The PDK used here is IHP SG13G2 with a modified .lib file: the timing, capacitance and power values were changed, while the .lef, .gds and wire RC files are unchanged. All results below are for the modified .lib, and differ from what the original PDK gives.

`config.mk`:
```
export PLATFORM = ihp-sg13g2
export DESIGN_NAME = fsm_vector_sequencer
export DESIGN_NICKNAME = d
export VERILOG_FILES = /design/src/rtl/fsm_vector_sequencer.sv
export SDC_FILE = /design/constraint.sdc
export NUM_CORES = 1
export LEC_CHECK = 0
export BUFFER_PORTS_ARGS = -buffer_cell sg13g2_buf_2
export CORE_MARGIN = 30
export CORE_UTILIZATION = 35
export CTS_CLUSTER_SIZE = 4
export DETAILED_ROUTE_END_ITERATION = 16
export LIB_FILES = /design/modified/sg13g2_stdcell_typ_1p20V_25C.lib
export PLACE_DENSITY_LB_ADDON = 0.1
export SYNTH_ARGS = -nofsm -noshare
export SYNTH_HDL_FRONTEND = slang
export SYNTH_SLANG_ARGS = --single-unit
```
`constraint.sdc`:
```
create_clock -name clk -period 2.72 [get_ports clk]
set_input_delay 0.544 -clock clk [delete_from_list [all_inputs] [get_ports clk]]
set_output_delay 0.544 -clock clk [all_outputs]
set_load 0.005 [all_outputs]
```
`src/rtl/fsm_vector_sequencer.sv`:
```
// Plays a host-loaded {rst,w,expz} vector table into a single-input Moore FSM,
// checks its z one cycle behind each vector and logs the mismatches.
module fsm_vector_sequencer #(
    parameter int unsigned DEPTH  = 16,
    parameter int unsigned ADDR_W = 4,
    parameter int unsigned ERR_W  = 8
) (
    input  logic              clk,
    input  logic              reset,
    input  logic              load_en,
    input  logic [ADDR_W-1:0] load_addr,
    input  logic [2:0]        load_data,
    input  logic [ADDR_W:0]   num_vec,
    input  logic              start,
    output logic              dut_reset,
    output logic              dut_w,
    input  logic              dut_z,
    output logic              busy,
    output logic              done,
    output logic              mismatch,
    output logic [ERR_W-1:0]  err_count,
    output logic              first_err_valid,
    output logic [ADDR_W-1:0] first_err_idx
);

    localparam int unsigned NV_W = ADDR_W + 1;

    typedef enum logic [1:0] {
        IDLE  = 2'd0,
        RUN   = 2'd1,
        DRAIN = 2'd2,
        DONE  = 2'd3
    } state_t;

    state_t            state_q, state_d;
    logic [2:0]        table_q [DEPTH];
    logic [ADDR_W-1:0] cur_q, cur_d;
    logic [ADDR_W-1:0] last_q, last_d;
    logic              chk_valid_q, chk_valid_d;
    logic              chk_exp_q, chk_exp_d;
    logic [ADDR_W-1:0] chk_idx_q, chk_idx_d;
    logic              dut_reset_q, dut_reset_d;
    logic              dut_w_q, dut_w_d;
    logic              busy_q, busy_d;
    logic              done_q, done_d;
    logic              mismatch_q, mismatch_d;
    logic [ERR_W-1:0]  err_q, err_d;
    logic              fev_q, fev_d;
    logic [ADDR_W-1:0] fei_q, fei_d;

    logic [NV_W-1:0]   n_clamp;
    logic [2:0]        rd0;

    // Table write; contents deliberately survive reset.
    always_ff @(posedge clk) begin
        if (load_en && !busy_q) begin
            table_q[load_addr] <= load_data;
        end
    end

    always_comb begin
        n_clamp = (num_vec > NV_W'(DEPTH)) ? NV_W'(DEPTH) : num_vec;
        // Entry 0 is launched on the start edge, so forward a same-cycle write.
        rd0     = (load_en && !busy_q && load_addr == '0) ? load_data : table_q[0];
    end

    always_comb begin
        state_d     = state_q;
        cur_d       = cur_q;
        last_d      = last_q;
        chk_valid_d = 1'b0;
        chk_exp_d   = table_q[cur_q][0];
        chk_idx_d   = cur_q;
        dut_reset_d = 1'b1;
        dut_w_d     = 1'b0;
        busy_d      = busy_q;
        done_d      = done_q;
        mismatch_d  = 1'b0;
        err_d       = err_q;
        fev_d       = fev_q;
        fei_d       = fei_q;

        // z now reflects the vector launched two edges ago.
        if (chk_valid_q && (dut_z != chk_exp_q)) begin
            mismatch_d = 1'b1;
            if (err_q != '1) begin
                err_d = err_q + ERR_W'(1);
            end
            if (!fev_q) begin
                fev_d = 1'b1;
                fei_d = chk_idx_q;
            end
        end

        case (state_q)
            IDLE, DONE: begin
                if (start) begin
                    err_d = '0;
                    fev_d = 1'b0;
                    fei_d = '0;
                    if (n_clamp == '0) begin
                        state_d = DONE;
                        done_d  = 1'b1;
                    end else begin
                        state_d     = RUN;
                        busy_d      = 1'b1;
                        done_d      = 1'b0;
                        cur_d       = '0;
                        last_d      = ADDR_W'(n_clamp - NV_W'(1));
                        dut_reset_d = rd0[2];
                        dut_w_d     = rd0[1];
                    end
                end
            end
            RUN: begin
                chk_valid_d = 1'b1;
                if (cur_q == last_q) begin
                    state_d = DRAIN;
                end else begin
                    cur_d       = cur_q + ADDR_W'(1);
                    dut_reset_d = table_q[cur_q + ADDR_W'(1)][2];
                    dut_w_d     = table_q[cur_q + ADDR_W'(1)][1];
                end
            end
            DRAIN: begin
                state_d = DONE;
                busy_d  = 1'b0;
                done_d  = 1'b1;
            end
            default: state_d = IDLE;
        endcase
    end

    always_ff @(posedge clk) begin
        if (reset) begin
            state_q     <= IDLE;
            cur_q       <= '0;
            last_q      <= '0;
            chk_valid_q <= 1'b0;
            chk_exp_q   <= 1'b0;
            chk_idx_q   <= '0;
            dut_reset_q <= 1'b1;
            dut_w_q     <= 1'b0;
            busy_q      <= 1'b0;
            done_q      <= 1'b0;
            mismatch_q  <= 1'b0;
            err_q       <= '0;
            fev_q       <= 1'b0;
            fei_q       <= '0;
        end else begin
            state_q     <= state_d;
            cur_q       <= cur_d;
            last_q      <= last_d;
            chk_valid_q <= chk_valid_d;
            chk_exp_q   <= chk_exp_d;
            chk_idx_q   <= chk_idx_d;
            dut_reset_q <= dut_reset_d;
            dut_w_q     <= dut_w_d;
            busy_q      <= busy_d;
            done_q      <= done_d;
            mismatch_q  <= mismatch_d;
            err_q       <= err_d;
            fev_q       <= fev_d;
            fei_q       <= fei_d;
        end
    end

    assign dut_reset       = dut_reset_q;
    assign dut_w           = dut_w_q;
    assign busy            = busy_q;
    assign done            = done_q;
    assign mismatch        = mismatch_q;
    assign err_count       = err_q;
    assign first_err_valid = fev_q;
    assign first_err_idx   = fei_q;

endmodule

```
`ihp-sg13g2_excerpts/config.mk`:
```
# From ihp-sg13g2/config.mk (excerpt)
# A value set with ?= is a default, which the design's own settings replace.
export DONT_USE_CELLS += \
sg13g2_lgcp_1 \
sg13g2_sighold \
sg13g2_slgcp_1 \
sg13g2_dfrbp_2
export MIN_ROUTING_LAYER    ?= Metal2
export MAX_ROUTING_LAYER    ?= Metal5
```
`ihp-sg13g2_excerpts/tech.lef`:
```
# From ihp-sg13g2/lef/sg13g2_tech.lef (excerpt)
LAYER Metal1
  TYPE ROUTING ;
  DIRECTION HORIZONTAL ;
  PITCH 0.42 ;
  WIDTH 0.16 ;
END Metal1
LAYER Metal2
  TYPE ROUTING ;
  DIRECTION VERTICAL ;
  PITCH 0.48 ;
  WIDTH 0.20 ;
END Metal2
LAYER Metal3
  TYPE ROUTING ;
  DIRECTION HORIZONTAL ;
  PITCH 0.42 ;
  WIDTH 0.20 ;
END Metal3
LAYER Metal4
  TYPE ROUTING ;
  DIRECTION VERTICAL ;
  PITCH 0.48 ;
  WIDTH 0.20 ;
END Metal4
LAYER Metal5
  TYPE ROUTING ;
  DIRECTION HORIZONTAL ;
  PITCH 0.42 ;
  WIDTH 0.20 ;
END Metal5
# From ihp-sg13g2/lef/sg13g2_stdcell.lef (excerpt)
SITE CoreSite
  CLASS CORE ;
  SIZE 0.48 BY 3.78 ;
END CoreSite
```
`ihp-sg13g2_excerpts/setRC.tcl`:
```
# From ihp-sg13g2/setRC.tcl (excerpt)
# Resistance in kohm and capacitance in pF, per um of wire. Final timing uses extracted values instead.
set_layer_rc -layer Metal2 -resistance 2.53519E-03 -capacitance 1.69121E-04
set_layer_rc -layer Metal3 -resistance 1.54329E-03 -capacitance 1.82832E-04
set_layer_rc -layer Metal4 -resistance 6.31424E-04 -capacitance 1.66454E-04
set_layer_rc -layer Metal5 -resistance 6.84051E-04 -capacitance 8.57431E-05
set_wire_rc -signal -resistance 2.07259E-03 -capacitance 1.73072E-04
set_wire_rc -clock -resistance 2.48603E-03 -capacitance 1.44812E-04
```
`ihp-sg13g2_excerpts/modified/cells.lib`:
```
/* Modified .lib (not the original IHP SG13G2 values) */
/* An excerpt, not the whole library; the values are the modified ones that the flow read. It holds,
   for a selection of cell families, the type with the most instances after synthesis of run 1. Some
   cells of the worst setup path after synthesis of run 1 are included. Delay tables are given for
   some arcs of that path, cut to the rows and columns near its slews and loads. Where several
   tables fit an arc's edges, the slowest sets its delay; tables that set no delay on this path are
   left out. Further tables are examples, with their first few index points only. Other cells,
   attributes and tables are omitted. */
/* /design/modified/sg13g2_stdcell_typ_1p20V_25C.lib (modified) */
library (sg13g2_stdcell_typ_1p20V_25C) {
  delay_model : table_lookup;
  capacitive_load_unit (1,pf);
  leakage_power_unit : "1pW";
  time_unit : "1ns";
  voltage_unit : "1V";
  nom_voltage : 1.2;
  power_lut_template (POWER_7x7ds1) {
    variable_1 : input_transition_time;
    variable_2 : total_output_net_capacitance;
  }
  lu_table_template (TIMING_DELAY_7x7ds1) {
    variable_1 : input_net_transition;
    variable_2 : total_output_net_capacitance;
  }
  power_lut_template (passive_POWER_7x1ds1) {
    variable_1 : input_transition_time;
  }
  cell (sg13g2_a21oi_1) {
    area : 9.072;
    cell_leakage_power : 91.5816;
    pin (Y) {
      direction : "output";
      function : "!((A1*A2)+B1)";
      timing () {
        related_pin : "A1";
        timing_sense : negative_unate;
        timing_type : combinational;
        cell_rise (TIMING_DELAY_7x7ds1) {
          index_1 ("0.0186, 0.0966, 0.174");
          index_2 ("0.001, 0.0234");
          values ( \
            "0.0469102, 0.178703", \
            "0.0726478, 0.211162", \
            "0.0867366, 0.238452" \
          );
        }
      }
      internal_power () {
        related_pin : "B1";
        rise_power (POWER_7x7ds1) {
          index_1 ("0.0186, 0.0966, 0.174");
          index_2 ("0.001, 0.0234");
          values ( \
            "0.00224888, 0.00269757", \
            "0.00218927, 0.00244801", \
            "0.00234369, 0.00237125" \
          );
        }
      }
    }
    pin (A1) {
      direction : "input";
      capacitance : 0.00370712;
    }
    pin (A2) {
      direction : "input";
      capacitance : 0.00375087;
    }
    pin (B1) {
      direction : "input";
      capacitance : 0.0035403;
    }
  }
  cell (sg13g2_and2_1) {
    area : 9.072;
    cell_leakage_power : 67.4289;
    pin (X) {
      direction : "output";
      function : "(A*B)";
    }
    pin (A) {
      direction : "input";
      capacitance : 0.00239001;
    }
    pin (B) {
      direction : "input";
      capacitance : 0.00238395;
    }
  }
  cell (sg13g2_and4_1) {
    area : 14.5152;
    pin (X) {
      direction : "output";
      function : "(A*B*C*D)";
      timing () {
        related_pin : "D";
        timing_sense : positive_unate;
        timing_type : combinational;
        cell_rise (TIMING_DELAY_7x7ds1) {
          index_1 ("0.0186, 0.0966, 0.174");
          index_2 ("0.001, 0.0234");
          values ( \
            "0.205313, 0.327097", \
            "0.2464, 0.368747", \
            "0.276576, 0.40046" \
          );
        }
      }
    }
    pin (A) {
      direction : "input";
      capacitance : 0.00222758;
    }
    pin (B) {
      direction : "input";
      capacitance : 0.00234604;
    }
    pin (C) {
      direction : "input";
      capacitance : 0.00234172;
    }
    pin (D) {
      direction : "input";
      capacitance : 0.0023492;
    }
  }
  cell (sg13g2_buf_1) {
    area : 7.2576;
    cell_leakage_power : 56.2617;
    pin (X) {
      direction : "output";
      function : "A";
      timing () {
        related_pin : "A";
        timing_sense : positive_unate;
        timing_type : combinational;
        cell_rise (TIMING_DELAY_7x7ds1) {
          index_1 ("0.0186, 0.0966");
          index_2 ("0.001, 0.0234");
          values ( \
            "0.0412517, 0.0957114", \
            "0.0688687, 0.123859" \
          );
        }
      }
    }
    pin (A) {
      direction : "input";
      capacitance : 0.00276134;
    }
  }
  cell (sg13g2_dfrbpq_1) {
    area : 48.9888;
    cell_leakage_power : 296.099;
    pin (Q) {
      direction : "output";
      function : "IQ";
      timing () {
        related_pin : "CLK";
        timing_sense : non_unate;
        timing_type : rising_edge;
        cell_rise (TIMING_DELAY_7x7ds1) {
          index_1 ("0.0186, 0.0966");
          index_2 ("0.001, 0.0234, 0.039");
          values ( \
            "0.223526, 0.316825, 0.378767", \
            "0.277253, 0.371374, 0.433482" \
          );
        }
      }
    }
    pin (CLK) {
      direction : "input";
      capacitance : 0.0026312;
      internal_power () {
        rise_power (passive_POWER_7x1ds1) {
          index_1 ("0.0186, 0.0966, 0.174");
          values ( \
            "0.0101631, 0.00980766, 0.00983195" \
          );
        }
      }
    }
    pin (D) {
      direction : "input";
      capacitance : 0.00134864;
    }
    pin (RESET_B) {
      direction : "input";
      capacitance : 0.00483233;
    }
    ff (IQ,IQN) {
      clear : "RESET_B'";
      clocked_on : "CLK";
      next_state : "D";
    }
  }
  cell (sg13g2_inv_1) {
    area : 5.4432;
    cell_leakage_power : 42.8422;
    pin (Y) {
      direction : "output";
      function : "!(A)";
      timing () {
        related_pin : "A";
        timing_sense : negative_unate;
        timing_type : combinational;
        cell_rise (TIMING_DELAY_7x7ds1) {
          index_1 ("0.0186, 0.0966, 0.174");
          index_2 ("0.001, 0.0234, 0.039");
          values ( \
            "0.0213873, 0.0882928, 0.133262", \
            "0.0414267, 0.132474, 0.179236", \
            "0.0514377, 0.167471, 0.219686" \
          );
        }
      }
    }
    pin (A) {
      direction : "input";
      capacitance : 0.00298215;
    }
  }
  cell (sg13g2_mux2_1) {
    area : 18.144;
    cell_leakage_power : 194.608;
    pin (X) {
      direction : "output";
      function : "(!S*A0)+(S*A1)";
      timing () {
        related_pin : "A0";
        timing_sense : positive_unate;
        timing_type : combinational;
        cell_rise (TIMING_DELAY_7x7ds1) {
          index_1 ("0.0186, 0.0966, 0.174");
          index_2 ("0.001, 0.0234");
          values ( \
            "0.0614324, 0.116346", \
            "0.0890472, 0.144219", \
            "0.107839, 0.163705" \
          );
        }
      }
      internal_power () {
        related_pin : "S";
        rise_power (POWER_7x7ds1) {
          index_1 ("0.0186, 0.0966, 0.174");
          index_2 ("0.001, 0.0234, 0.039");
          values ( \
            "0.00953061, 0.00993024, 0.00995911", \
            "0.0094347, 0.00981407, 0.00987539", \
            "0.00940194, 0.00970697, 0.00977165" \
          );
        }
      }
    }
    pin (A0) {
      direction : "input";
      capacitance : 0.00389277;
    }
    pin (A1) {
      direction : "input";
      capacitance : 0.00403845;
    }
    pin (S) {
      direction : "input";
      capacitance : 0.00707043;
    }
  }
  cell (sg13g2_nand3_1) {
    area : 9.072;
    cell_leakage_power : 71.4915;
    pin (Y) {
      direction : "output";
      function : "!(A*B*C)";
    }
    pin (A) {
      direction : "input";
      capacitance : 0.00270698;
    }
    pin (B) {
      direction : "input";
      capacitance : 0.00282892;
    }
    pin (C) {
      direction : "input";
      capacitance : 0.00280042;
    }
  }
  cell (sg13g2_nand4_1) {
    area : 10.8864;
    pin (Y) {
      direction : "output";
      function : "!(A*B*C*D)";
      timing () {
        related_pin : "D";
        timing_sense : negative_unate;
        timing_type : combinational;
        cell_fall (TIMING_DELAY_7x7ds1) {
          index_1 ("0.0186, 0.0966, 0.174");
          index_2 ("0.001, 0.0234, 0.039");
          values ( \
            "0.0887632, 0.279152, 0.41028", \
            "0.11641, 0.310284, 0.441798", \
            "0.135355, 0.335377, 0.467466" \
          );
        }
      }
    }
    pin (A) {
      direction : "input";
      capacitance : 0.00269877;
    }
    pin (B) {
      direction : "input";
      capacitance : 0.00282972;
    }
    pin (C) {
      direction : "input";
      capacitance : 0.00284733;
    }
    pin (D) {
      direction : "input";
      capacitance : 0.00281938;
    }
  }
  cell (sg13g2_nor2_1) {
    area : 7.2576;
    cell_leakage_power : 41.4618;
    pin (Y) {
      direction : "output";
      function : "!(A+B)";
    }
    pin (A) {
      direction : "input";
      capacitance : 0.00364882;
    }
    pin (B) {
      direction : "input";
      capacitance : 0.00350287;
    }
  }
  cell (sg13g2_nor2_2) {
    area : 10.8864;
    pin (Y) {
      direction : "output";
      function : "!(A+B)";
      timing () {
        related_pin : "A";
        timing_sense : negative_unate;
        timing_type : combinational;
        cell_rise (TIMING_DELAY_7x7ds1) {
          index_1 ("0.0966, 0.174, 0.3294, 0.6408");
          index_2 ("0.001, 0.0234, 0.039");
          values ( \
            "0.0740192, 0.16154, 0.216", \
            "0.0880167, 0.189661, 0.247299", \
            "0.104597, 0.23421, 0.300502", \
            "0.122194, 0.299311, 0.383651" \
          );
        }
      }
    }
    pin (A) {
      direction : "input";
      capacitance : 0.00696398;
    }
    pin (B) {
      direction : "input";
      capacitance : 0.00672518;
    }
  }
  cell (sg13g2_nor3_1) {
    area : 9.072;
    pin (Y) {
      direction : "output";
      function : "!(A+B+C)";
      timing () {
        related_pin : "B";
        timing_sense : negative_unate;
        timing_type : combinational;
        cell_fall (TIMING_DELAY_7x7ds1) {
          index_1 ("0.0186, 0.0966");
          index_2 ("0.001, 0.0234");
          values ( \
            "0.032285, 0.0906366", \
            "0.0655258, 0.14563" \
          );
        }
      }
    }
    pin (A) {
      direction : "input";
      capacitance : 0.00361318;
    }
    pin (B) {
      direction : "input";
      capacitance : 0.00362671;
    }
    pin (C) {
      direction : "input";
      capacitance : 0.00347851;
    }
  }
  cell (sg13g2_o21ai_1) {
    area : 9.072;
    cell_leakage_power : 93.7136;
    pin (Y) {
      direction : "output";
      function : "!((A1+A2)*B1)";
      timing () {
        related_pin : "A1";
        timing_sense : negative_unate;
        timing_type : combinational;
        cell_rise (TIMING_DELAY_7x7ds1) {
          index_1 ("0.0186, 0.0966, 0.174");
          index_2 ("0.001, 0.0234, 0.039");
          values ( \
            "0.0835519, 0.279534, 0.41373", \
            "0.119185, 0.32004, 0.45459", \
            "0.142355, 0.354706, 0.489749" \
          );
        }
      }
    }
    pin (A1) {
      direction : "input";
      capacitance : 0.00441673;
    }
    pin (A2) {
      direction : "input";
      capacitance : 0.00437619;
    }
    pin (B1) {
      direction : "input";
      capacitance : 0.00420462;
    }
  }
  cell (sg13g2_or2_1) {
    area : 9.072;
    cell_leakage_power : 60.8944;
    pin (X) {
      direction : "output";
      function : "(A+B)";
      timing () {
        related_pin : "A";
        timing_sense : positive_unate;
        timing_type : combinational;
        cell_rise (TIMING_DELAY_7x7ds1) {
          index_1 ("0.0186, 0.0966");
          index_2 ("0.001, 0.0234, 0.039");
          values ( \
            "0.0636944, 0.138245, 0.187325", \
            "0.105689, 0.180832, 0.229971" \
          );
        }
      }
    }
    pin (A) {
      direction : "input";
      capacitance : 0.00298719;
    }
    pin (B) {
      direction : "input";
      capacitance : 0.00277952;
    }
  }
  cell (sg13g2_tiehi) {
    area : 7.2576;
    cell_leakage_power : 33.6783;
    pin (L_HI) {
      direction : "output";
      function : "1";
    }
  }
  cell (sg13g2_xnor2_1) {
    area : 14.5152;
    cell_leakage_power : 89.5928;
    pin (Y) {
      direction : "output";
      function : "!(A^B)";
    }
    pin (A) {
      direction : "input";
      capacitance : 0.00685858;
    }
    pin (B) {
      direction : "input";
      capacitance : 0.00620774;
    }
  }
  cell (sg13g2_xor2_1) {
    area : 14.5152;
    pin (X) {
      direction : "output";
      function : "(A^B)";
      timing () {
        related_pin : "A";
        timing_sense : positive_unate;
        timing_type : combinational;
        when : "!B";
        cell_rise (TIMING_DELAY_7x7ds1) {
          index_1 ("0.0186, 0.0966");
          index_2 ("0.001, 0.0234, 0.039");
          values ( \
            "0.0668069, 0.191245, 0.275365", \
            "0.101093, 0.224901, 0.309229" \
          );
        }
      }
    }
    pin (A) {
      direction : "input";
      capacitance : 0.00700923;
    }
    pin (B) {
      direction : "input";
      capacitance : 0.00626544;
    }
  }
}
```
Results with the modified .lib:
# ---- Yosys cells after proc, flatten, opt, wreduce, memory -nomap -nowiden
# Memory sizes are Yosys's and may differ from the RTL's. A register that Yosys moved wholly into a read port is not among the register bits.
# Cells that the tools add are included.
dict set report op_classes {
  n_eq_ne 10
  bitwise_logic 1
  addsub 3
  reduce_logical 15
  mux 39
  magnitude_cmp 1
}
# cell n
set ops {}
lappend ops {{2-to-1 mux 8 bit} 4}
lappend ops {{2-to-1 mux 4 bit} 7}
lappend ops {{2-to-1 mux 1 bit} 17}
lappend ops {{adder 8 x 1 -> 8 bit (second input constant)} 1}
lappend ops {{inequality test 2 bit (second input constant)} 4}
lappend ops {{inequality test 8 bit (second input constant)} 1}
lappend ops {{case mux 1 bit (2 select lines)} 4}
lappend ops {{case mux 4 bit (2 select lines)} 1}
lappend ops {{2-to-1 mux 2 bit} 3}
lappend ops {{case mux 2 bit (3 select lines)} 1}
lappend ops {{AND reduction 3 bit} 2}
lappend ops {{greater-than comparator 5 bit (second input constant)} 1}
lappend ops {{zero test 5 bit} 1}
lappend ops {{2-to-1 mux 5 bit} 1}
lappend ops {{adder 4 x 1 -> 4 bit (second input constant)} 1}
lappend ops {{== test 2 bit (second input constant)} 2}
lappend ops {{== test 4 bit} 1}
lappend ops {{zero test 4 bit} 1}
lappend ops {{AND reduction 2 bit} 2}
lappend ops {{AND reduction 4 bit} 1}
lappend ops {{nonzero test 2 bit} 2}
lappend ops {{subtractor 4 x 1 -> 4 bit (second input constant)} 1}
lappend ops {{logical AND 1 bit} 3}
lappend ops {{2-to-1 mux 3 bit} 1}
lappend ops {{6 further kinds} 6}
dict set report word_totals {
  register_bits 33
  inputBits 17
  ramBits 48
  n_memories 1
  elab_cells 83
  out_inout_bits 18
}
# memory words width read_ports rd_clocked_by_memory_dff wr line
set mem_list {}
lappend mem_list {table_q 16 3 3 1 1 36} ;# logic [2:0] table_q [DEPTH];

# ---- Depth between registers and ports, before layout
# Gate-level depths: netlist of run 1.
dict set report logic_depth {
  depth_word 7
  mapped_depth 7
  ltp_nobuf 5
}

# ---- Least setup slack after synthesis of run 1
# Ideal clock, no wire load.
dict set report synth_timing {
  path_kind {input to register}
  from {in dut_z}
  to {reg err_q[6] (netlist: err_count[6])}
  setup_ns 0.183
  setup_slack_ns 1.078
  t_arrival_ns 1.459
  n_path_buf 0
  path_stages 5
  t_required_ns 2.537
  cell_sequence {xor2_1 -> nand4_1 -> nor2_2 -> and4_1 -> nor3_1}
}
dict set report synth_between {
  elab_chain_len 5
}
# element line
set synth_rtl {}
lappend synth_rtl {{from (decl)} 17} ;# input logic dut_z,
lappend synth_rtl {{inequality test 1 bit (*)} 84} ;# if (chk_valid_q && (dut_z != chk_exp_q)) begin
lappend synth_rtl {{logical AND 1 bit (*)} 84}
lappend synth_rtl {{2-to-1 mux 8 bit (*)} 84}
lappend synth_rtl {{2-to-1 mux 8 bit} 97} ;# if (start) begin
lappend synth_rtl {{2-to-1 mux 8 bit (*)} 95} ;# case (state_q)
lappend synth_rtl {{to (signal assigned)} 162} ;# err_q <= err_d;
lappend synth_rtl {{to (decl)} 47} ;# logic [ERR_W-1:0] err_q, err_d;
# Mark *: on every way between the ends. The rest lies on a longest branch, timed or not.
# A chain may end at the register's enable or synchronous reset.

# ---- Final worst setup path of run 1
dict set report layout_timing {
  from {reg cur_q[0] (netlist: chk_idx_d[0])}
  to {reg dut_reset_q (netlist: dut_reset)}
}
dict set report layout_between {
  elab_chain_len 4
  elab_cells_between_ends 5
  cone_classes {add/sub (1); eq/ne (1); mux (2); memory (1)}
}
# element line
set layout_rtl {}
lappend layout_rtl {{from (decl)} 37} ;# logic [ADDR_W-1:0] cur_q, cur_d;
lappend layout_rtl {{from (signal assigned)} 152} ;# cur_q <= cur_d;
lappend layout_rtl {{adder 4 x 1 -> 4 bit} 121} ;# dut_reset_d = table_q[cur_q + ADDR_W'(1)][2];
lappend layout_rtl {{memory read (16 x 3 bit)} --}
lappend layout_rtl {{2-to-1 mux 1 bit (*)} 117} ;# if (cur_q == last_q) begin
lappend layout_rtl {{case mux 1 bit (2 select lines) (*)} 95}
lappend layout_rtl {{to (signal assigned)} 157} ;# dut_reset_q <= dut_reset_d;
lappend layout_rtl {{to (decl)} 42} ;# logic dut_reset_q, dut_reset_d;
# Marked as above.

# ---- Cells and area after synthesis of run 1, for the excerpt's cell types
# cell_type n area_um2
set synth_cells_by_type {}
lappend synth_cells_by_type {dfrbpq_1 82 4017.1}
lappend synth_cells_by_type {mux2_1 57 1034.2}
lappend synth_cells_by_type {nor2_1 22 159.7}
lappend synth_cells_by_type {a21oi_1 20 181.4}
lappend synth_cells_by_type {nor3_1 17 154.2}
lappend synth_cells_by_type {buf_1 15 108.9}
lappend synth_cells_by_type {nand3_1 14 127.0}
lappend synth_cells_by_type {inv_1 8 43.5}
lappend synth_cells_by_type {xnor2_1 7 101.6}
lappend synth_cells_by_type {o21ai_1 7 63.5}
lappend synth_cells_by_type {and2_1 5 45.4}
lappend synth_cells_by_type {or2_1 5 45.4}
lappend synth_cells_by_type {and4_1 3 43.5}
lappend synth_cells_by_type {nand4_1 3 32.7}
lappend synth_cells_by_type {xor2_1 1 14.5}
lappend synth_cells_by_type {nor2_2 1 10.9}
lappend synth_cells_by_type {tiehi 1 7.3}
lappend synth_cells_by_type {{other types (12)} 67 939.8}
lappend synth_cells_by_type {{all cells} 335 7130.6}

# ---- Worst setup path after synthesis of run 1, arc by arc
# Ideal clock, no wire load.
dict set report synth_launch {
  path_kind {input to register}
  port_arrival_ns 0.5440
}
# cell_type pins edge_in_out input_transition_ns fanout load_pF arc_delay_ns out_arrival_ns
set synth_arcs {}
lappend synth_arcs {xor2_1 A->X rise->rise 0.0000 6 0.0179 0.1525 0.6965}
lappend synth_arcs {nand4_1 D->Y rise->fall 0.1618 4 0.0182 0.2851 0.9816}
lappend synth_arcs {nor2_2 A->Y fall->rise 0.2512 4 0.0127 0.1567 1.1383}
lappend synth_arcs {and4_1 D->X rise->rise 0.1147 1 0.0036 0.2678 1.4061}
lappend synth_arcs {nor3_1 B->Y rise->fall 0.0636 1 0.0014 0.0526 1.4587}
dict set report synth_capture {
  t_arrival_ns 1.4587
  t_required_ns 2.5367
  setup_slack_ns 1.0780
}

Results with the modified .lib:
==> run_results.csv, run 1 <==
group,metric,value,unit
critical_path,criticalPathCategory,"reg -> reg",
timing,hold_slack,385,ps
job,cap_violations,0,
layout,syn_to_final_growth,24.6,%
routing,num_vias,2668,
synthesis,synth_area,7130,um2
floorplanning,core_area,19900,um2
placement,dpl_worst_slack,814,ps
power_and_ir_drop,peakVddDrop,3090,uV
routing,drt-initial-drc-count,73,
critical_path,endpoint_kind,"register",
global_routing,grt_max_degree,17,
placement,hpwl,9760,um
cts,ctsResizeCount,0,
synthesis,synth_warnings,1,
timing,relSlewSlack,65.1,%
synthesis,ys_ff_latch,82,
global_routing,antenna_found_initial,0,
power_and_ir_drop,p_leak,431,nW
routing,wl,12500,um
floorplanning,tap_cells,0,
routing,route.metal3.wl,5920,um
cts,clock-sinks,82,
timing,fin_crit_sh,63.0,%
timing,clock_skew,10.2,ps
timing,period_minus_slack,1710,ps
critical_path,required,2810,ps
run_status,violations,"fanout limit",
critical_path,worst-r2r-setup-slack,1010,ps
floorplanning,io_pins,35,
worst_hold_path,hold_path.class,"reg -> reg",
layout,finalNetCount,487,
global_routing,grt_first_pass_wirelength,19200,um
layout,drive_gt1_share,11.2,%
cts,path_clk_slew,20,ps
global_routing,grt_util_metal4,0.0211,%
floorplanning,die_x,203,um
layout,n_antenna_cell,0,
timing,timing.fmax,583,MHz
global_routing,use_metal2,9.58,%
critical_path,cp-start-kind,"register",
timing,drv_slew,0,
routing,wl_metal4,53,um
floorplanning,start_util,35.9,%
cts,postCtsSetupBuffers,0,
cts,numCtsBuffers,17,
global_routing,overflow,0,
global_routing,top_usage_layer,"Metal2",
cts,postCtsHoldBufs,0,
cts,cts_tree,"built",
timing,setup_viol,0,
synthesis,ys_types,29,
cts,clkLatencyLatePin,260,ps
routing,drtAntennaViolNets,0,
routing,first_pass_iters,4,
timing,drv_fanout,1,
run_status,status,"finished, violations left",
floorplanning,num_rows,37,
cts,clockBufferDepth,2,
synthesis,ys_seq_area_share,56.3,%
layout,finalCoreUtilization,44.7,%
critical_path,arrival,1810,ps
routing,metal2Wirelength,6530,um
critical_path,crit_fanout,7,
timing,rsz0062_at_grt,"false",
timing,worst_pin_slew,875,ps
floorplanning,dieArea,41100,um2
timing,setup_ws,1010,ps
timing,setup_tns,0,ps
placement,place_inst,451,
cts,cts-root-buf,"buf_8",
floorplanning,die_h,203,um
global_routing,track_usage,4.17,%
routing,wl_per_cell,26.0,um
global_routing,grt_pass1_vias,2854,
power_and_ir_drop,p_per_area,448,nW/um2
layout,final_cells,482,
placement,place_congestion,0.508,
global_routing,grt_util_metal3,7.30,%
routing,drc,0,
synthesis,syn_avg_cell_area,21.3,um2
timing,hold_viol_final,0,
cts,h-tree-depth,4,
synthesis,synthCells,335,
placement,portBuffers,34,
routing,viasPerCell,5.54,
## synth_stat cells (all sizes together)
master / count / area, um2
buf: 17 / 127
xor2: 1 / 14.5
a21oi: 20 / 181
nand2b: 12 / 109
a21o: 1 / 12.7
nand4: 3 / 32.7
a221oi: 1 / 14.5
xnor2: 7 / 102
mux4: 10 / 381
inv: 8 / 43.5
nor2: 23 / 171
o21ai: 7 / 63.5
or2: 5 / 45.4
and4: 3 / 43.5
nor2b: 13 / 118
dfrbpq: 82 / 4020
nand3: 14 / 127
or3: 3 / 38.1
mux2: 58 / 1050
nor4: 5 / 54.4
nand3b: 6 / 76.2
and2: 5 / 45.4
a22oi: 1 / 10.8
nand2: 12 / 87.1
nor3: 17 / 154
tiehi: 1 / 7.26
## metrics by stage
stage / total power [mW] / area [um2]
final: 3.98 / 8880
after global routing: 4.12 / 8880
after CTS: 4.02 / 8880
after detailed placement: 2.25 / 8030
after global placement: 2.24 / 8030
after floorplan: 2.13 / 7720
## layer usage
| metal | share of wire [%] | vias up |
|---|---|---|
| Metal5 | 0.19 | - |
| Metal2 | 52 | 1173 |
| Metal4 | 0.42 | 4 |
| Metal3 | 47 | 26 |
| Metal1 | - | 1465 |
## registers in the layout, indices dropped and copies added (netlist names)
name / flops
done: 1
first_err_valid: 1
chk_idx_q: 4
state_q: 2
dut_w: 1
busy: 1
last_q: 4
table_q: 48
err_count: 8
mismatch: 1
first_err_idx: 4
chk_valid_q: 1
chk_exp_q: 1
chk_idx_d: 4
dut_reset: 1
## power by group
part | internal (mW) | total [mW] | switching [mW]
sequential | 1.77 | 1.87 | 0.0962
combinational | 0.212 | 0.359 | 0.147
clock | 1.33 | 1.75 | 0.420
total | 3.31 | 3.98 | 0.663
## worst paths after layout
| path | start | end | cells past startpoint |
|---|---|---|---|
| hold / removal | table_q[6][2] | table_q[6][2] | 1 |
| setup reg to reg | chk_idx_d[0] | dut_reset | 7 |
| hold reg to reg | table_q[6][2] | table_q[6][2] | 1 |
| setup / recovery | chk_idx_d[0] | dut_reset | 7 |
## cell type report
class / count / area, um2
Sequential cell: 82 / 4020
Multi-Input combinational cell: 227 / 2940
Tie cell: 82 / 595
Fill cell: 1171 / 11000
Timing Repair Buffer: 52 / 441
Clock buffer: 31 / 851
Inverter: 8 / 43.5
## cells in the final DEF (no fill, tap or decap), types with 3 or more instances in the layout
master	instances
or2_1	5
nor3_1	17
mux4_1	10
xnor2_1	7
nor2b_1	13
buf_1	31
and4_1	3
nand4_1	3
buf_16	16
and2_1	5
mux2_1	57
inv_1	8
or3_1	3
nor4_1	5
buf_2	35
nand2b_1	12
dfrbpq_1	82
nand2_1	12
o21ai_1	7
nand3b_1	6
nand3_1	14
tiehi	82
nor2_1	22
a21oi_1	20
## logic make-up after synthesis
| kind of cell | synth area share, % |
|---|---|
| compound gates | 3.97 |
| xor+xnor | 1.63 |
| buf+inv | 2.39 |
| flops | 56.3 |
| mux | 20.1 |
| other cells | 0.102 |
| simple gates | 15.4 |
## critical path, stage by stage (launching register included)
cell and delay [ps]:
dfrbpq_1 380, buf_2 220, buf_1 230, nor2b_1 240
nand2b_1 100, a21oi_1 90, o21ai_1 130, a21o_1 150
Note: power is estimated with default switching activity, not from simulation.
==> run 2, diff against run 1 <==
==> constraint.sdc (replaced) <==
create_clock -name clk -period 1.5 [get_ports clk]
set_input_delay 0.3 -clock clk [delete_from_list [all_inputs] [get_ports clk]]
set_output_delay 0.3 -clock clk [all_outputs]
set_load 0.005 [all_outputs]
Results with the modified .lib:
==> run 2 against run 1 <==
The flow still finishes with violations (fanout limit). Power increased by 82%. Count of clock-buffer cells in the layout did not move. First-iteration DRC count is 86% higher. Via count rose by 4.0%. Non-clock buffer count up 37. Critical path type unchanged.
==> run_results.csv, run 2 (synthesized netlist as in run 1, its figures left out) <==
group,metric,value,unit
run_status,status,"finished, violations left",
run_status,violations,"fanout limit",
layout,largest_reg_flops,48,
critical_path,crit_fanout,7,
critical_path,rr_worst_depth,6,
layout,final_cells,519,
critical_path,reg2reg_from,"chk_idx_d[1]",
timing,setup_ws,119,ps
cts,h-tree-depth,4,
timing,drv_fanout,1,
layout,layout_commonest_cell,"tiehi",
routing,first_pass_iters,4,
placement,place_congestion,0.509,
critical_path,worst_r2r_endpoint,"dut_reset",
floorplanning,num_rows,37,
critical_path,critPathLaunch,"chk_idx_d[1]",
global_routing,grt_max_degree,17,
layout,regArea,4020,um2
layout,finalNetCount,524,
layout,finalCoreUtilization,46.2,%
layout,syn_to_final_growth,28.6,%
global_routing,grt_pass1_vias,3043,
timing,worst_pin_slew,301,ps
routing,wl,12800,um
routing,num_vias,2775,
routing,drc,0,
layout,stdcell_area,9170,um2
layout,largest_register,"table_q",
global_routing,overflow,0,
critical_path,worst-r2r-setup-slack,120,ps
floorplanning,core_area,19900,um2
placement,placed_area,8280,um2
timing,clock_skew,4.87,ps
critical_path,cp_slowest_cell,"dfrbpq_1",
timing,hold_viol_final,0,
critical_path,required,1590,ps
floorplanning,start_util,35.9,%
placement,place_inst,484,
critical_path,path_delay_family,"flip-flops",
floorplanning,dieArea,41100,um2
timing,fin_crit_sh,92.1,%
timing,timing.fmax,724,MHz
layout,layout_common_cells,"82 x tiehi, 81 x dfrbpq_1, 63 x buf_1",
power_and_ir_drop,p_per_area,791,nW/um2
critical_path,crit_path_cell_trace,"nand3_1, buf_2, mux2_1, nand4_1, o21ai_1, a21o_1",
timing,setup_viol,0,
placement,dpl_worst_slack,0.277,ps
layout,drive_gt1_share,11.8,%
global_routing,grt_first_pass_wirelength,19900,um
critical_path,arrival,1480,ps
global_routing,antenna_found_initial,0,
job,cap_violations,0,
timing,period_minus_slack,1380,ps
routing,drt-initial-drc-count,136,
routing,drtAntennaViolNets,0,
critical_path,crit_buf_inv,1,
routing,viasPerCell,5.35,
layout,n_antenna_cell,0,
cts,cts_tree,"built",
cts,clockBufferDepth,2,
floorplanning,io_pins,35,
worst_hold_path,hold_path.class,"in -> reg",
timing,relSlewSlack,88.0,%
cts,path_clk_slew,20,ps
floorplanning,die_x,203,um
worst_hold_path,worstHoldStart,"reset",
cts,clkLatencyLatePin,260,ps
critical_path,path_depth,6,
floorplanning,tap_cells,0,
power_and_ir_drop,p_leak,420,nW
layout,multiInputGateArea,2940,um2
placement,portBuffers,34,
placement,hpwl,9980,um
timing,drv_slew,0,
critical_path,criticalPathCategory,"reg -> reg",
cts,numCtsBuffers,17,
cts,clock-sinks,82,
routing,wl_per_cell,24.7,um
power_and_ir_drop,peakVddDrop,6260,uV
cts,cts-root-buf,"buf_8",
floorplanning,die_h,203,um
critical_path,cp-start-kind,"register",
critical_path,max_stage_delay,400,ps
critical_path,endpoint_kind,"register",
layout,fillers,1162,
critical_path,critical_path.endpoint,"dut_reset",
global_routing,track_usage,4.29,%
## run 2: changes by cell type in the layout (fill, tap and decap cells not counted)
cell / delta
buf_4: +1
buf_2: +4
dfrbpq_2: +1
nor2_2: +1
dfrbpq_1: -1
nor2_1: -1
buf_1: +32
## run 2: per-layer routing
metal | vias up | global-route usage, % | part of all wire, % | wire length (um)
Metal5 | - | 0 | 0 | 0
Metal4 | 0 | 0 | 0.52 | 66
Metal3 | 10 | 7.46 | 47 | 6060
Metal2 | 1222 | 9.94 | 52 | 6680
Metal1 | 1543 | - | - | -
## run 2: layout make-up
cell class / instances / area share [%]
repair buffers: 89 / 7.89
tie cells: 82 / 6.49
flip-flops and latches: 82 / 43.8
multi-input cells: 227 / 32.0
clock buffers: 31 / 9.28
inverters: 8 / 0.475
## run 2: how the worst min path moves through the flow
| stage | endpoint | depth (start not counted) | slack (ps) |
|---|---|---|---|
| 2_1_floorplan | table_q[6][2] | 1 | 360 |
| 3_3_place_gp | table_q[2][2] | 1 | 380 |
| 5_1_grt | chk_idx_d[3] | 2 | 200 |
| 3_5_place_dp | table_q[2][2] | 1 | 390 |
| 6_report | chk_idx_d[3] | 2 | 220 |
| 4_1_cts | chk_idx_d[3] | 2 | 200 |
## run 2: timing repair
item	4_1_cts	5_1_grt
resized for setup	0	2
endpoints found under the setup margin	0	6
setup buffers	0	4
hold buffers	0	0
## run 2: metrics by stage
stage | hold slack [ps] | setup TNS [ps] | power (mW)
3_5_place_dp | 386 | 0 | 4.09
3_3_place_gp | 381 | 0 | 4.08
4_1_cts | 203 | 0 | 7.32
2_1_floorplan | 365 | 0 | 3.87
6_report | 219 | 0 | 7.26
5_1_grt | 204 | -13.6 | 7.50
## run 2: power by group
group	internal, mW	total [mW]	switching, mW
logic	0.406	0.685	0.278
registers	3.22	3.39	0.172
clock network	2.41	3.18	0.773
total	6.03	7.26	1.22
==> run 3, diff against run 2 <==
--- a/config.mk
+++ b/config.mk
@@ -11,7 +11,7 @@
 export CTS_CLUSTER_SIZE = 4
 export DETAILED_ROUTE_END_ITERATION = 16
 export LIB_FILES = /design/modified/sg13g2_stdcell_typ_1p20V_25C.lib
-export PLACE_DENSITY_LB_ADDON = 0.1
+export PLACE_DENSITY = 0.64
 export SYNTH_ARGS = -nofsm -noshare
 export SYNTH_HDL_FRONTEND = slang
 export SYNTH_SLANG_ARGS = --single-unit
==> constraint.sdc (replaced) <==
create_clock -name clk -period 1.4 [get_ports clk]
set_input_delay 0.28 -clock clk [delete_from_list [all_inputs] [get_ports clk]]
set_output_delay 0.28 -clock clk [all_outputs]
set_load 0.005 [all_outputs]
Results with the modified .lib:
==> run 3 against run 2 <==
The flow still finishes with violations (fanout limit). Critical path type unchanged. Worst setup slack worse by 56 ps. Core utilization is 0.89 points higher. Hold slack worse by 38 ps. Critical endpoint is now last_q[2]. Via count is 3.6% higher. Largest cell class unchanged. Sequential share of layout area is 0.81 points lower. Largest power group unchanged.
==> run_results.csv, run 3 (synthesized netlist as in run 1, its figures left out) <==
group,metric,value,unit
worst_hold_path,holdPathEnd,"mismatch",
routing,drt-initial-drc-count,119,
floorplanning,die_x,203,um
worst_hold_path,hold_path.class,"in -> reg",
timing,drv_fanout,1,
floorplanning,dieArea,41100,um2
layout,stdcell_area,9350,um2
global_routing,grt_first_pass_wirelength,20200,um
cts,h-tree-depth,4,
cts,path_clk_slew,20,ps
global_routing,track_usage,4.29,%
power_and_ir_drop,peakVddDrop,5650,uV
timing,hold_slack,181,ps
floorplanning,start_util,35.9,%
timing,fin_crit_sh,95.5,%
placement,place_congestion,0.503,
layout,layout_common_cells,"82 x tiehi, 80 x dfrbpq_1, 75 x buf_1",
layout,n_antenna_cell,0,
critical_path,crit_path_cell_trace,"nand2b_1, nand3_1, or2_1, nor3_1, nor3_1",
floorplanning,io_pins,35,
critical_path,crit_fanout,6,
cts,postCtsHoldBufs,0,
critical_path,arrival,1420,ps
placement,dpl_worst_slack,-19.7,ps
critical_path,max_stage_delay,270,ps
power_and_ir_drop,p_leak,417,nW
timing,setup_tns,0,ps
critical_path,crit_buf_inv,0,
floorplanning,tap_cells,0,
timing,drv_slew,0,
routing,drc,0,
cts,clkLatencyLatePin,260,ps
global_routing,antenna_found_initial,0,
routing,drtAntennaViolNets,0,
critical_path,cp-start-kind,"register",
layout,final_cells,537,
timing,period_minus_slack,1340,ps
placement,placed_area,8440,um2
cts,cts_tree,"built",
layout,regArea,4020,um2
cts,clockBufferDepth,2,
worst_hold_path,hold_path_depth,2,
timing,rsz0062_at_grt,"true",
timing,relSlewSlack,88.8,%
timing,timing.fmax,748,MHz
floorplanning,core_area,19900,um2
layout,layout_commonest_cell,"tiehi",
timing,hold_viol_final,0,
timing,clock_skew,4.88,ps
worst_hold_path,worstHoldStart,"reset",
layout,syn_to_final_growth,31.1,%
job,cap_violations,0,
global_routing,grt_max_degree,17,
layout,drive_gt1_share,13.0,%
timing,setup_viol,0,
layout,finalCoreUtilization,47.1,%
critical_path,reg2reg_from,"state_q[0]",
global_routing,grt_pass1_vias,3103,
run_status,status,"finished, violations left",
placement,place_inst,503,
layout,finalNetCount,542,
critical_path,worst_r2r_endpoint,"last_q[2]",
layout,multiInputGateArea,2950,um2
cts,cts-root-buf,"buf_8",
critical_path,critPathLaunch,"state_q[0]",
routing,wl,12600,um
power_and_ir_drop,power,7.80,mW
layout,fillers,1144,
routing,viasPerCell,5.36,
floorplanning,die_h,203,um
routing,first_pass_iters,4,
routing,wl_per_cell,23.4,um
floorplanning,num_rows,37,
run_status,violations,"fanout limit",
placement,hpwl,10000,um
critical_path,cp_slowest_cell,"dfrbpq_1",
power_and_ir_drop,p_per_area,834,nW/um2
critical_path,required,1480,ps
critical_path,rr_worst_depth,5,
critical_path,path_delay_family,"simple AND/OR/NAND/NOR gates",
placement,portBuffers,34,
critical_path,worst-r2r-setup-slack,60,ps
critical_path,cpMostUsedCell,"nor3_1",
timing,setup_ws,62.5,ps
cts,numCtsBuffers,17,
cts,clock-sinks,82,
layout,largest_reg_flops,48,
timing,worst_pin_slew,280,ps
routing,num_vias,2876,
critical_path,endpoint_kind,"register",
global_routing,overflow,0,
critical_path,criticalPathCategory,"reg -> reg",
layout,largest_register,"table_q",
==> run 3: cell count changes in the layout (fill, tap and decap cells not counted), sizes merged <==
| cell | delta |
|---|---|
| buf | +18 |
==> run 3: worst max path at each step <==
stage	endpoint	depth (start not counted)
6_report	last_q[2]	5
5_1_grt	last_q[2]	5
4_1_cts	dut_reset	6
3_5_place_dp	chk_idx_d[1]	7
3_3_place_gp	chk_idx_d[1]	7
2_1_floorplan	err_count[6]	5
==> run 3: cell type report <==
type	instances	share of cell area [%]
Tie cell	82	6.37
Inverter	8	0.466
Timing Repair Buffer	107	9.53
Multi-Input combinational cell	227	31.5
Sequential cell	82	43.0
Clock buffer	31	9.10
==> run 3: power by group <==
part / switching (mW) / internal, mW / total (mW)
Combinational: 0.308 / 0.467 / 0.775
Sequential: 0.185 / 3.45 / 3.63
Clock: 0.808 / 2.58 / 3.39
==> run 3: repair_timing <==
| action | in CTS | in global routing |
|---|---|---|
| pin swaps | 0 | 1 |
| gates resized for setup | 1 | 5 |
| setup buffers | 0 | 3 |
| setup endpoints to repair | 3 | 16 |
==> run 3: routing by layer <==
metal   wire, um  global-route usage, %  vias to the layer above
Metal4       186                      0                        0
Metal5         0                      0                        -
Metal1         -                      -                     1587
Metal3      5650                   7.16                       40
Metal2      6720                   10.3                     1249
==> run 3: worst register-to-register path, stage by stage, from the launching register on <==
cell	delay (ps)
dfrbpq_1	270
nand2b_1	120
nand3_1	260
or2_1	270
nor3_1	170
nor3_1	70
